`config.mk`:
```
export PLATFORM = asap7
export DESIGN_NAME = alu_system_pipe
export DESIGN_NICKNAME = d
export VERILOG_FILES = /design/src/rtl/alu_system_pipe.sv
export SDC_FILE = /design/constraint.sdc
export NUM_CORES = 1
export LEC_CHECK = 0
export CORE_AREA = 1 1 18.9 19.1
export CORNER = TC
export CTS_CLUSTER_SIZE = 30
export DETAILED_ROUTE_END_ITERATION = 8
export DIE_AREA = 0 0 19.9 20.1
export DONT_BUFFER_PORTS = 1
export SETUP_SLACK_MARGIN = 50.0
export SLEW_MARGIN = 20
export SYNTH_ARGS = -nofsm -noshare
export SYNTH_HDL_FRONTEND = slang
export SYNTH_SLANG_ARGS = --single-unit
```
`constraint.sdc`:
```
# times in ps, capacitances in fF
create_clock -name CLK -period 475 [get_ports CLK]
set_clock_uncertainty 20 [all_clocks]
set_input_delay 47.5 -clock CLK [delete_from_list [all_inputs] [get_ports CLK]]
set_output_delay 47.5 -clock CLK [all_outputs]
set_load 2 [all_outputs]
```
`src/rtl/alu_system_pipe.sv`:
```
// alu_system_pipe: operand-A source mux, single-cycle ALU and registered
// result stage with a valid/ready handshake. br keeps the last consumed result.
// Optional macro ALU_SYSTEM_MUL_EN adds the iterative shift-add signed
// multiply on op 10. Without it, op 10 is reported as illegal.
module alu_system_pipe #(
    parameter int WIDTH = 16,
    parameter int NSRC  = 2,
    parameter int SELW  = 1
) (
    input  logic                    CLK,
    input  logic                    reset,
    input  logic [NSRC*WIDTH-1:0]   src_a,
    input  logic [SELW-1:0]         src_sel,
    input  logic [WIDTH-1:0]        b,
    input  logic [3:0]              op,
    input  logic                    in_valid,
    output logic                    in_ready,
    output logic [WIDTH-1:0]        r,
    output logic                    zero,
    output logic                    ovfl,
    output logic                    illegal,
    output logic                    out_valid,
    input  logic                    out_ready,
    output logic [WIDTH-1:0]        br
);

    localparam int SHW = $clog2(WIDTH);

`ifdef ALU_SYSTEM_MUL_EN
    typedef enum logic {IDLE = 1'b0, MUL = 1'b1} state_e;
`else
    typedef enum logic {IDLE = 1'b0} state_e;
`endif

    state_e             state_q, state_d;

    logic [WIDTH-1:0]   op_a;
    logic [WIDTH-1:0]   sum, diff;
    logic [SHW-1:0]     shamt;
    logic [WIDTH-1:0]   alu_res;
    logic               alu_ovf;
    logic               alu_ill;
    logic               is_mul;
    logic               accept;
    logic               mul_done;
    logic               load;

    logic [WIDTH-1:0]   res_d;
    logic               ovf_d;
    logic               ill_d;
    logic               out_valid_d;

    logic [WIDTH-1:0]   r_q, br_q;
    logic               zero_q, ovfl_q, illegal_q, out_valid_q;

    // Operand-A select and single-cycle ALU evaluation
    always_comb begin
        op_a = src_a[WIDTH-1:0];
        for (int unsigned k = 1; k < NSRC; k++) begin
            if (src_sel == SELW'(k)) op_a = src_a[k*WIDTH +: WIDTH];
        end
        sum     = op_a + b;
        diff    = op_a - b;
        shamt   = b[SHW-1:0];
        alu_res = '0;
        alu_ovf = 1'b0;
        alu_ill = 1'b0;
        is_mul  = 1'b0;
        case (op)
            4'd0: begin
                alu_res = sum;
                alu_ovf = (op_a[WIDTH-1] == b[WIDTH-1]) && (sum[WIDTH-1] != op_a[WIDTH-1]);
            end
            4'd1: begin
                alu_res = diff;
                alu_ovf = (op_a[WIDTH-1] != b[WIDTH-1]) && (diff[WIDTH-1] != op_a[WIDTH-1]);
            end
            4'd2: alu_res = op_a & b;
            4'd3: alu_res = op_a | b;
            4'd4: alu_res = op_a ^ b;
            4'd5: alu_res = ~op_a;
            4'd6: alu_res = op_a << shamt;
            4'd7: alu_res = op_a >> shamt;
            4'd8: alu_res = $signed(op_a) >>> shamt;
            4'd9: alu_res = WIDTH'($signed(op_a) < $signed(b));
`ifdef ALU_SYSTEM_MUL_EN
            4'd10: is_mul = 1'b1;
`endif
            default: alu_ill = 1'b1;
        endcase
    end

    assign accept = in_valid && in_ready;

`ifdef ALU_SYSTEM_MUL_EN
    logic [2*WIDTH-1:0] mcand_q, acc_q, acc_d, prod;
    logic [WIDTH-1:0]   mplier_q, abs_a, abs_b;
    logic               neg_q;
    logic [SHW-1:0]     cnt_q;
    logic [WIDTH-1:0]   mul_res;
    logic               mul_ovf;

    // Magnitudes, next partial sum and signed product of the multiplier
    always_comb begin
        abs_a   = op_a[WIDTH-1] ? (~op_a + 1'b1) : op_a;
        abs_b   = b[WIDTH-1] ? (~b + 1'b1) : b;
        acc_d   = acc_q + (mplier_q[0] ? mcand_q : '0);
        prod    = neg_q ? (~acc_d + 1'b1) : acc_d;
        mul_res = prod[WIDTH-1:0];
        // Fits in WIDTH signed only if the upper half plus sign bit is uniform
        mul_ovf = !((&prod[2*WIDTH-1:WIDTH-1]) || !(|prod[2*WIDTH-1:WIDTH-1]));
    end

    assign mul_done = (state_q == MUL) && (cnt_q == SHW'(WIDTH - 1));

    // Shift-add multiply: magnitudes are multiplied, sign applied on the last step
    always_ff @(posedge CLK or negedge reset) begin
        if (!reset) begin
            mcand_q  <= '0;
            mplier_q <= '0;
            acc_q    <= '0;
            neg_q    <= 1'b0;
            cnt_q    <= '0;
        end else if (accept && is_mul) begin
            mcand_q  <= {{WIDTH{1'b0}}, abs_a};
            mplier_q <= abs_b;
            acc_q    <= '0;
            neg_q    <= op_a[WIDTH-1] ^ b[WIDTH-1];
            cnt_q    <= '0;
        end else if (state_q == MUL) begin
            mcand_q  <= mcand_q << 1;
            mplier_q <= mplier_q >> 1;
            acc_q    <= acc_d;
            cnt_q    <= cnt_q + 1'b1;
        end
    end
`else
    assign mul_done = 1'b0;
`endif

    // State register
    always_ff @(posedge CLK or negedge reset) begin
        if (!reset) state_q <= IDLE;
        else        state_q <= state_d;
    end

    // Next-state logic
    always_comb begin
        state_d = state_q;
`ifdef ALU_SYSTEM_MUL_EN
        case (state_q)
            IDLE:    if (accept && is_mul) state_d = MUL;
            MUL:     if (mul_done) state_d = IDLE;
            default: state_d = IDLE;
        endcase
`else
        state_d = IDLE;
`endif
    end

    // FSM outputs: accept only when idle and the result slot can be refilled
    always_comb begin
        in_ready = (state_q == IDLE) && (!out_valid_q || out_ready);
    end

    // Result selection and output-register control
    always_comb begin
        load  = (accept && !is_mul) || mul_done;
        res_d = alu_res;
        ovf_d = alu_ovf;
        ill_d = alu_ill;
`ifdef ALU_SYSTEM_MUL_EN
        if (mul_done) begin
            res_d = mul_res;
            ovf_d = mul_ovf;
            ill_d = 1'b0;
        end
`endif
        out_valid_d = out_valid_q;
        if (load)                          out_valid_d = 1'b1;
        else if (out_valid_q && out_ready) out_valid_d = 1'b0;
    end

    // Output register and consumed-result register
    always_ff @(posedge CLK or negedge reset) begin
        if (!reset) begin
            r_q         <= '0;
            zero_q      <= 1'b0;
            ovfl_q      <= 1'b0;
            illegal_q   <= 1'b0;
            out_valid_q <= 1'b0;
            br_q        <= '0;
        end else begin
            if (load) begin
                r_q       <= res_d;
                zero_q    <= (res_d == '0);
                ovfl_q    <= ovf_d;
                illegal_q <= ill_d;
            end
            out_valid_q <= out_valid_d;
            if (out_valid_q && out_ready) br_q <= r_q;
        end
    end

    assign r         = r_q;
    assign zero      = zero_q;
    assign ovfl      = ovfl_q;
    assign illegal   = illegal_q;
    assign out_valid = out_valid_q;
    assign br        = br_q;

endmodule

```
# After elaboration in Yosys (flattened, before gate mapping)
# Cells that the tools add are included.
# W data, S select, Z words.
# op_classes
n_bitwise	4
eq_ne	13
reduce_logical	10
n_addsub	2
mux	6
shifts	3
n_lt_le_gt_ge	1
# ops
op	count
$pmux W16 S10	1
$add A16 B16 Y16	1
$and A16 B16 Y16	1
$eq A4 B3 Y1 const B	4
$logic_not A16 Y1	1
$lt A16 B16 Y1	1
$mux W16	1
$not A16 Y16	1
$or A16 B16 Y16	1
$shl A16 B4 Y16	1
$shr A16 B4 Y16	1
$sshr A16 B4 Y16	1
$sub A16 B16 Y16	1
$xor A16 B16 Y16	1
$reduce_or A10 Y1	1
$eq A4 B2 Y1 const B	2
$eq A4 B4 Y1 const B	2
$eq A4 B1 Y1 const B	1
$logic_and A1 B1 Y1	4
$logic_not A4 Y1	1
$mux W1	3
$ne A1 B1 Y1	3
$pmux W1 S2	1
$reduce_bool A2 Y1	1
3 further kinds	3
# word_totals
in_bits	57
reg_bits	36
output_inout_bits	37
wordCells	45

# Logic depth before layout (Yosys ltp)
# Gate-level depths: netlist of run 1.
# depth
ltp_word	5
depth_mapped	16
depth_no_buf	14

# Worst setup path before layout of run 1
# OpenSTA, ideal clock, no wires.
# synth_path
kind	in2reg
from	input port src_sel
to	register zero_q, in the netlist zero
path_buffers	2
arrival_ps	477.0
setup_slack_ps	-44.7
stages	16
setup_time_ps	22.7
t_required_ps	432.3
path_cell_list	BUFx12f -> AND2x2 -> AO21x1 -> BUFx2 -> AND2x2 -> FAx1 -> INVx1 -> AO211x2 -> AND4x1 -> AOI211x1 -> OR4x1 -> NAND3x1 -> AO32x1 -> AND2x2 -> AND5x1 -> AO32x2
# synth_via
elab_chain_len	4
elab_cells_between_ends	13
cone_classes	add/sub (2); order compare (1); shift (3); mux (2); bitwise (4); reduce/logical (1)
# synth_rtl
element	line	text
from (decl)	13	input logic [SELW-1:0] src_sel,
$mux W16 *	60	if (src_sel == SELW'(k)) op_a = src_a[k*WIDTH +: WIDTH];
$sub A16 B16 Y16, or another cell as far along	63	diff = op_a - b;
$pmux W16 S10 *	69	case (op)
$logic_not A16 Y1 *	196	zero_q <= (res_d == '0);
to (signal assigned)	196	
to (decl)	54	logic zero_q, ovfl_q, illegal_q, out_valid_q;
# Mark *: on every way between the ends. The rest lies on a longest branch, timed or not.
# A chain may end at the register's enable or synchronous reset.

# Final worst setup path of run 1
# Ends and elaborated chain as after synthesis.

==> implementation parameters, run 1 <==
Parameter                              Value

Synthesis
  Post-Synthesis Cells ... 961
  Synthesis-stage register bit count ... 36
  Fraction of the yosys area taken by sequential cells ... 12.4%
  Cell taking the most area after synthesis ... DFFASRHQNx1
  Ys Warns ... 1
  Post-synthesis cell area ... 110 sq um
  Asr flop ratio synth ... 100%
  Top flip-flop cell by instance count after synthesis ... DFFASRHQNx1
  Synth Area per Inst ... 0.114 sq um
  Fraction of post-synthesis cell area in the top cell type by area ... 12.4%
  Post-synth cell types ... 51
  Biggest area contributors in the synthesized netlist ... DFFASRHQNx1, OA21x2, AO21x1, NAND2x1, OA211x2

Job
  Max Cap Viol ... 0

Route
  Final Routed Wirelength ... 3.39 mm
  Post-detailed-route via-to-cell ratio ... 8.92
  Post-detailed-route DRC marker count ... 0
  Starting DRT DRC Count ... 275
  Routed via count ... 9847
  Detail-routed net length per standard cell ... 3.07 um
  Remaining antenna violation count ... 0
  Number of optimization iterations in the first detailed-route pass ... 4

Floorplanning
  Starting density of the core ... 34.5%
  Die width ... 19.9 um
  IO Count ... 94
  Area enclosed by the die boundary ... 400 sq um
  Core ar. ... 319 sq um
  # rows ... 66
  Die height ... 20.1 um

Clock tree
  TritonCTS clock tree ... done
  CTS sink cnt ... 36
  Level count of the clock H-tree ... 2
  Number of buffers added by the clock tree synthesis step ... 5
  Buffer type at the clock tree root ... BUFx4
  Clock-pin slew reported for the worst setup and hold paths after clock tree synthesis ... 23 ps
  Maximum root-to-sink buffer count ... 2
  Skew-Pair Late Insertion Delay ... 55 ps

Timing
  Final setup fails ... 0
  Time the worst path needs with I/O delays and setup ... 423 ps
  Slew HR ... 50.3%
  Tightest Pin Transition ... 159 ps
  Min setup slack post-route ... 52.1 ps
  Unrepaired setup endpoints after global routing ... false
  Final count of hold timing violations ... 0
  Final sum of negative setup slack ... 0 ps
  Max Freq ... 2360 MHz
  Share of the clock period used by the worst path ... 89.0%
  Number of max-slew violations in the final report ... 0

GRT
  Overall routing resource usage ... 9.69%
  First-pass GRT wire length ... 4.85 mm
  Largest net degree at the start of global routing ... 68
  GR Overflow Total ... 0
  Vias in the first global route ... 8190

Worst setup path
  Combined buffer and inverter count along the critical path ... 1
  Worst setup EP type ... flop
  Cell with the most instances on the worst path ... AND2x4
  Cells traversed along the worst timing path ... AND2x4 -> AO21x1 -> AND2x4 -> FAx1 -> INVx1 -> AO211x2 -> AND4x1 -> AOI211x1 -> OR4x1 -> NAND3x1 -> AO32x1 -> AND2x2 -> AND5x1 -> AO32x2
  CP Data Required Time ... 493 ps
  Top delay family on crit path ... simple AND/OR/NAND/NOR gates
  Cell type of the slowest stage on the worst timing path ... OR4x1
  Sort of element at the start of the critical path ... primary input
  Slowest cell delay on critical path ... 55 ps
  Critical path peak fanout ... 67
  CP arrival ... 441 ps
  Class of the most critical setup path ... primary input to flop
  Startpoint of the worst-slack reg-to-reg timing path ... out_valid
  Launch point of the worst path ... src_sel

Cells and area
  Fraction of final layout cells sized beyond drive strength 1 ... 36.1%
  Finished Layout Cells ... 1104
  Most common cell after layout, fill and taps aside ... AO21x1
  Signed area change from the synthesized netlist to the final layout ... 3.17%
  Layout Nets ... 1029
  Final-layout fill cell count ... 1586
  Most used cells in the layout excluding fill and tap cells ... AO21x1, INVx1, OA21x2
  N_diodes ... 0
  Post-route core utilization ... 35.6%

Hold path
  Min-Delay Path Class ... primary input to flop
  Worst hold start ... op[1]

Placement
  DP Cell Count ... 1090
  Global placement routability congestion ... 0.638
  Total of buffers placed on input and output ports ... 0
  Worst setup slack after placement ... -0.987 ps
  HPWL Detailed ... 2.72 mm

Power
  Cell leakage power ... 83.8 nW
  Total power consumption of the routed design ... 0.469 mW
  IR Drop Worst-Case VDD ... 0.00186 V
  Pwr dens ... 4140 mW/mm^2

Run status
  Run status ... complete, no violations
## Yosys cell counts (all sizes together), types with 5 or more instances
library cell / number
AO211: 14
AND3: 27
NOR3: 5
OR3: 52
INV: 77
NAND3: 6
MAJ: 15
OA211: 51
OAI21: 24
AND4: 22
AOI21: 21
OR2: 27
AO21: 86
AO221: 20
AO32: 11
BUF: 80
NAND2: 71
OR4: 27
XNOR2: 32
AO22: 19
AOI221: 5
AND2: 62
AOI211: 15
AOI22: 11
OA31: 5
AND5: 8
OAI22: 6
OA21: 75
DFFASRHQN: 36
NOR2: 29
## per-layer routing
metal  routed length (um)  vias up  track usage, %
M7                      0        -               0
M6                      0        0               0
M5                     89        2            1.54
M4                    507       73            3.49
M3                   1630      835            19.7
M2                   1160     5401            22.2
M1                      -     3536               -
## logic make-up (layout without fill, tap and decap cells)
kind of cell               after synthesis  count (layout)  share of synthesized area (%)
buffers and inverters                  157             133                           9.60
other                                    1              36                         0.0398
adders and majority gates               16              16                           1.98
and+or+nand+nor                        338             338                           28.7
DFF                                     36              36                           12.4
xor gates and xnor gates                33              33                           4.92
AOI/OAI and AO/OA                      380             380                           42.4
## worst paths after layout
kind                       endpoint  slack, ps  cells past startpoint
max                            zero         52                     14
min                         illegal          3                      2
max reg2reg                    zero         94                      9
min reg2reg                    r[8]         38                      1
max in group asynchronous     br[6]        388                      2
min in group asynchronous     br[9]         10                      2
## worst reg2reg max path, stage by stage, from the launching register on
cell and delay [ps]:
DFFASRHQNx1 60, OR2x2 36, NAND2x1 27, AO21x1 31, AOI211x1 18, AND4x1 39
AND4x1 33, AND4x1 31, AND5x1 41, AO32x2 28
## state kept, by name (all words and copies together) (netlist names)
| name | count |
|---|---|
| illegal | 1 |
| r | 16 |
| out_valid | 1 |
| ovfl | 1 |
| zero | 1 |
| br | 16 |
## where the power goes
part,switching [mW],internal [mW],total (mW)
Combinational,0.165,0.134,0.299
Clock,0.0311,0.0297,0.0608
Sequential,0.00605,0.103,0.109
## final cells by class
cell class	count	area [sq um]	share of cell area, %
Tap cell	132	3.85	3.40
Tie cell	36	1.57	1.39
Inverter	77	3.43	3.02
Timing Repair Buffer	48	4.23	3.73
Multi-Input combinational cell	767	85.7	75.6
Clock inverter	2	0.160	0.142
Sequential cell	36	13.6	12.0
Clock buffer	6	0.714	0.630
## stage by stage
step / hold WS, ps / instance area [sq um]
CTS: 1.45 / 113
global placement: 6.92 / 112
finish: 2.57 / 113
floorplan: 6.34 / 112
global route: 0.736 / 113
detailed placement: 6.99 / 112
## what timing repair did
| item | CTS | global route |
|---|---|---|
| setup buffers | 0 | 0 |
| setup endpoints to repair | 0 | 1 |
| hold endpoints to repair | 56 | 0 |
| hold buffers | 6 | 0 |
| resized for setup | 0 | 0 |
Note: power is estimated with default switching activity, not from simulation.
==> run 2, diff against run 1 <==
- clock period: 475 -> 465 ps (I/O delays scaled with it)
==> run 2 against run 1 <==
  * Worst hold slack got worse by 0.81 ps
  * Combinational power is 4% higher
  * Wire length fell by 1.0%
  * Sequential power about the same
  * Total power rose by 3.5%
  * First-iteration DRC count is 25% higher
  * Largest cell class unchanged
==> implementation parameters, run 2 (synthesis gave the netlist of run 1 again) <==
Parameter                              Value

Cells and area
  Register area ... 13.6 sq um
  Most common cell after layout, fill and taps aside ... AO21x1
  Fraction of final layout cells sized beyond drive strength 1 ... 37.2%
  N_diodes ... 0
  Final-layout fill cell count ... 1580
  Finished Layout Cells ... 1120
  Signed area change from the synthesized netlist to the final layout ... 4.51%
  Layout Nets ... 1045
  Total area of multi-input combinational cells ... 85.7 sq um
  Post-route core utilization ... 36.0%
  Most used cells in the layout excluding fill and tap cells ... AO21x1, INVx1, OA21x2

GRT
  GR Overflow Total ... 0
  Largest net degree at the start of global routing ... 68
  Vias in the first global route ... 8410
  M2 usage ... 22.6%
  Overall routing resource usage ... 9.75%
  First-pass GRT wire length ... 4.90 mm
  Routing layer with the top usage in global route ... M2
  Global routing M3 resource utilization ... 19.8%
  GR Layer Usage M4 ... 3.13%

Power
  IR Drop Worst-Case VDD ... 0.00195 V
  Combinational share of power ... 64.3%
  Switching share of total power ... 42.7%
  Reg power frac ... 22.9%
  Internal power ... 0.278 mW
  Pwr dens ... 4220 mW/mm^2
  Cell leakage power ... 85.7 nW
  Part of the power in the clock network ... 12.8%
  Net Sw Power ... 0.207 mW

Floorplanning
  Core ar. ... 319 sq um
  Die width ... 19.9 um
  Area enclosed by the die boundary ... 400 sq um
  IO Count ... 94
  # rows ... 66
  Die height ... 20.1 um
  Starting density of the core ... 34.5%

Placement
  Worst setup slack after placement ... -17.1 ps
  Total of buffers placed on input and output ports ... 0
  HPWL Detailed ... 2.72 mm
  DP Cell Count ... 1100
  Global placement routability congestion ... 0.616

Worst setup path
  Class of the most critical setup path ... primary input to flop
  Slowest cell delay on critical path ... 41 ps
  Sort of element at the start of the critical path ... primary input
  Critical path peak fanout ... 67
  Cells traversed along the worst timing path ... AND2x4 -> AO21x1 -> AND2x4 -> FAx1 -> INVx1 -> AO211x2 -> AND4x2 -> AOI211x1 -> NOR2x1 -> BUFx3 -> OA221x2 -> OA211x2 -> AND4x1 -> AND5x1 -> AO32x2
  CP Data Required Time ... 483 ps
  Cell with the most instances on the worst path ... AND2x4
  Worst setup EP type ... flop
  Launch point of the worst path ... src_sel
  Startpoint of the worst-slack reg-to-reg timing path ... out_valid
  Cell type of the slowest stage on the worst timing path ... AND5x1
  CP arrival ... 439 ps

Timing
  Share of the clock period used by the worst path ... 90.7%
  Slew HR ... 50.5%
  Time the worst path needs with I/O delays and setup ... 422 ps
  Max Freq ... 2370 MHz
  Tightest Pin Transition ... 158 ps
  Final setup fails ... 0
  Number of max-slew violations in the final report ... 0
  Final count of hold timing violations ... 0
  Min setup slack post-route ... 43.3 ps
  Unrepaired setup endpoints after global routing ... true

Job
  Max Cap Viol ... 0

Route
  Post-detailed-route DRC marker count ... 0
  Length of routed wiring on M2 ... 1.18 mm
  M4 wirelength from detailed routing ... 476 um
  Routed via count ... 9743
  Detail-routed net length per standard cell ... 2.99 um
  M3 routed wirelength ... 1.61 mm
  Number of optimization iterations in the first detailed-route pass ... 4
  Remaining antenna violation count ... 0
  Starting DRT DRC Count ... 344
  Final Routed Wirelength ... 3.35 mm
  Post-detailed-route via-to-cell ratio ... 8.70

Clock tree
  Number of buffers added by the clock tree synthesis step ... 5
  Clock-pin slew reported for the worst setup and hold paths after clock tree synthesis ... 23 ps
  Level count of the clock H-tree ... 2
  Skew-Pair Late Insertion Delay ... 55 ps
  TritonCTS clock tree ... done
  Maximum root-to-sink buffer count ... 2
  CTS sink cnt ... 36
  Buffer type at the clock tree root ... BUFx4

Hold path
  Min-Delay Path Class ... primary input to flop
  Worst hold start ... op[1]

Run status
  Run status ... complete, no violations
==> run 2: path summary, 6_finish.rpt <==
check | slack (ps) | to | cells after the start
setup / recovery | 43 | zero | 15
hold / removal | 2 | illegal | 2
setup reg to reg | 77 | zero | 9
hold reg to reg | 37 | r[3] | 1
max in group asynchronous | 379 | r[2] | 2
min in group asynchronous | 10 | br[11] | 2
==> run 2: metal layers <==
layer / vias to the layer above / part of all wire [%]
M2: 5303 / 35
M3: 797 / 48
M5: 0 / 2.6
M6: 0 / 0
M4: 75 / 14
M1: 3568 / -
M7: - / 0
==> run 2: power by group through the flow <==
stage / registers [mW] / logic (mW) / clock network (mW)
finish: 0.111 / 0.312 / 0.0620
global route: 0.112 / 0.324 / 0.0662
CTS: 0.111 / 0.308 / 0.0632
detailed placement: 0.114 / 0.303 / 0
global placement: 0.114 / 0.302 / 0
floorplan: 0.113 / 0.279 / 0
==> run 2: timing repair <==
item                                    4_1_cts  5_1_grt
setup buffers                                 1        5
resized for setup                             1        0
endpoints found under the setup margin        1        2
pin swaps                                     4       10
hold buffers                                  6        0
hold endpoints to repair                     56        0
==> run 2: final cells by class <==
class	count	area share [%]
clock buffer	6	0.622
clock inverter	2	0.140
inverter	77	2.98
multi-input combinational	767	74.7
sequential	36	11.9
tap	132	3.35
tie	36	1.37
timing repair buffer	64	4.95
==> run 2: worst max-delay path: cells and delay by family <==
kind	cells	cell delay, ps
simple gates	6	178
buf+inv	2	40
fa+ha+maj	1	26
compound gates	6	140
==> run 2: metrics by stage <==
step | total power [mW] | TNS (ps) | hold slack [ps] | instance area, sq um
2_1_floorplan | 0.392 | -37.4 | 5.34 | 112
3_3_place_gp | 0.416 | -16.2 | 5.93 | 113
3_5_place_dp | 0.417 | -17.1 | 5.95 | 113
4_1_cts | 0.482 | 0 | 0.754 | 114
5_1_grt | 0.502 | 0 | 0.250 | 115
6_report | 0.485 | 0 | 1.76 | 115
==> run 3, diff against run 2 <==
==> constraint.sdc (replaced) <==
# times in ps, capacitances in fF
create_clock -name CLK -period 465 [get_ports CLK]
set_clock_uncertainty 20 [all_clocks]
set_input_delay 93 -clock CLK [delete_from_list [all_inputs] [get_ports CLK]]
set_output_delay 93 -clock CLK [all_outputs]
set_load 2 [all_outputs]
==> run 3 against run 2 <==
  * The run now ends with setup timing unresolved
  * Critical path depth fell by 4
  * Largest cell class unchanged
  * Flip-flop and latch count stayed put
  * Total power grew 5.6%
  * Combinational power rose by 8.7%
  * Count of clock-buffer cells in the layout did not move
  * Critical endpoint unchanged
  * Global-route usage hardly changed
==> implementation parameters, run 3 (synthesis gave the netlist of run 1 again) <==
Parameter                              Value

Run status
  Run status ... finished with violations
  Violations in the final reports ... setup timing

Route
  Post-detailed-route DRC marker count ... 0
  Detail-routed net length per standard cell ... 2.80 um
  Length of routed wiring on M2 ... 1.18 mm
  Final Routed Wirelength ... 3.37 mm
  Number of optimization iterations in the first detailed-route pass ... 4
  M3 routed wirelength ... 1.64 mm
  M4 wirelength from detailed routing ... 474 um
  Post-detailed-route via-to-cell ratio ... 8.44
  Starting DRT DRC Count ... 294
  Remaining antenna violation count ... 0
  Routed via count ... 10150

Floorplanning
  Core ar. ... 319 sq um
  Area enclosed by the die boundary ... 400 sq um
  # rows ... 66
  IO Count ... 94
  Die height ... 20.1 um
  Die width ... 19.9 um
  Starting density of the core ... 34.5%

Placement
  Post-DP Area ... 122 sq um
  Total of buffers placed on input and output ports ... 0
  HPWL Detailed ... 2.80 mm
  Global placement routability congestion ... 0.637

Cells and area
  N_diodes ... 0
  Most used cells in the layout excluding fill and tap cells ... BUFx3, AO21x1, OA21x2
  Most common cell after layout, fill and taps aside ... BUFx3
  Post-route core utilization ... 38.7%
  Signed area change from the synthesized netlist to the final layout ... 12.3%
  Final Instance Area ... 123 sq um
  Fraction of final layout cells sized beyond drive strength 1 ... 43.4%
  Layout Nets ... 1127

GRT
  Largest net degree at the start of global routing ... 68
  GR Overflow Total ... 0
  Overall routing resource usage ... 9.79%
  Vias in the first global route ... 8612
  First-pass GRT wire length ... 4.93 mm

Timing
  Tightest Pin Transition ... 154 ps
  Final setup fails ... 1
  Min setup slack post-route ... -0.271 ps
  Final worst hold slack ... 16.8 ps
  Final count of hold timing violations ... 0
  Number of max-slew violations in the final report ... 0
  Share of the clock period used by the worst path ... 100%
  Time the worst path needs with I/O delays and setup ... 465 ps
  Slew HR ... 51.9%
  Unrepaired setup endpoints after global routing ... true
  Max Freq ... 2150 MHz

Clock tree
  Buffer type at the clock tree root ... BUFx4
  Skew-Pair Late Insertion Delay ... 55 ps
  CTS sink cnt ... 36
  Level count of the clock H-tree ... 2
  Maximum root-to-sink buffer count ... 2
  Clock-pin slew reported for the worst setup and hold paths after clock tree synthesis ... 21 ps
  TritonCTS clock tree ... done
  Number of buffers added by the clock tree synthesis step ... 5

Worst setup path
  Number of cells traversed by the worst register-to-register path ... 9
  Worst-case register-to-register setup slack ... 92 ps
  Class of the most critical setup path ... primary input to flop
  Capture point of the critical path ... zero
  Startpoint of the worst-slack reg-to-reg timing path ... out_valid
  Critical path peak fanout ... 50
  Launch point of the worst path ... b[0]
  CP arrival ... 483 ps
  Worst setup EP type ... flop
  CP Data Required Time ... 482 ps
  Reg-to-Reg End ... zero
  Sort of element at the start of the critical path ... primary input

Power
  Switching share of total power ... 41.2%
  Internal power ... 0.301 mW
  Part of the power in the clock network ... 12.0%
  Net Sw Power ... 0.211 mW
  IR Drop Worst-Case VDD ... 0.00159 V
  Combinational share of power ... 66.3%
  Pwr dens ... 4150 mW/mm^2
  Cell leakage power ... 98.3 nW
  Reg power frac ... 21.7%

Job
  Max Cap Viol ... 0

Hold path
  Min-Delay Path Class ... primary input to flop
  Worst hold start ... in_valid
==> run 3: changes by cell type in the layout (fill, tap and decap cells not counted), sizes merged <==
| cell | previous run | this run |
|---|---|---|
| BUF | 70 | 152 |
==> run 3: layer usage <==
| layer | track usage [%] | vias to the layer above | share of wire (%) |
|---|---|---|---|
| M1 | - | 3733 | - |
| M2 | 23.2 | 5531 | 35 |
| M3 | 20.1 | 807 | 49 |
| M4 | 2.72 | 77 | 14 |
| M5 | 1.30 | 2 | 2.3 |
| M6 | 0 | 0 | 0.030 |
| M7 | 0 | - | 0 |
==> run 3: final cells by class <==
type	count	area, sq um
sequential	36	13.6
tap	132	3.85
clock inverter	2	0.160
fill	1608	195
inverter	77	3.57
clock buffer	6	0.714
multi-input combinational	767	86.2
timing repair buffer	146	13.7
tie	36	1.57
==> run 3: what timing repair did <==
| item | CTS | global route |
|---|---|---|
| setup buffers | 3 | 4 |
| hold endpoints to repair | 36 | 0 |
| endpoints found under the setup margin | 11 | 13 |
| pin swaps | 9 | 19 |
| gates resized for setup | 3 | 6 |
| hold buffers | 1 | 0 |
==> run 3: worst min path at each step <==
stage | endpoint | slack (ps) | depth (start not counted)
after floorplan | r[3] | 35 | 1
after global placement | r[3] | 37 | 1
after detailed placement | r[3] | 37 | 1
after CTS | out_valid | 16 | 2
after global routing | out_valid | 15 | 2
final | out_valid | 17 | 2
==> run 3: stage by stage <==
stage / power (mW) / std cells / TNS (ps) / worst slack (ps)
floorplan: 0.394 / 996 / -254 / -75.6
finish: 0.512 / 1202 / -0.271 / -0.271
global route: 0.529 / 1202 / 0 / 2.65
global placement: 0.444 / 1186 / -248 / -51.9
CTS: 0.509 / 1198 / 0 / 15.5
detailed placement: 0.446 / 1186 / -263 / -50.8
==> run 3: worst max-delay path, stage by stage <==
cell	delay, ps
INVx1	35
BUFx3	34
AO21x1	28
AO22x1	33
OA21x2	28
OA211x2	32
OR4x1	45
AOI221x1	28
AND4x1	34
AND5x1	41
AO32x2	28
==> run 3: power groups by stage <==
stage / clock network (mW) / logic, mW / registers [mW]
2_1_floorplan: 0 / 0.281 / 0.113
3_3_place_gp: 0 / 0.331 / 0.113
3_5_place_dp: 0 / 0.332 / 0.114
4_1_cts: 0.0622 / 0.336 / 0.111
5_1_grt: 0.0652 / 0.352 / 0.112
6_report: 0.0615 / 0.339 / 0.111
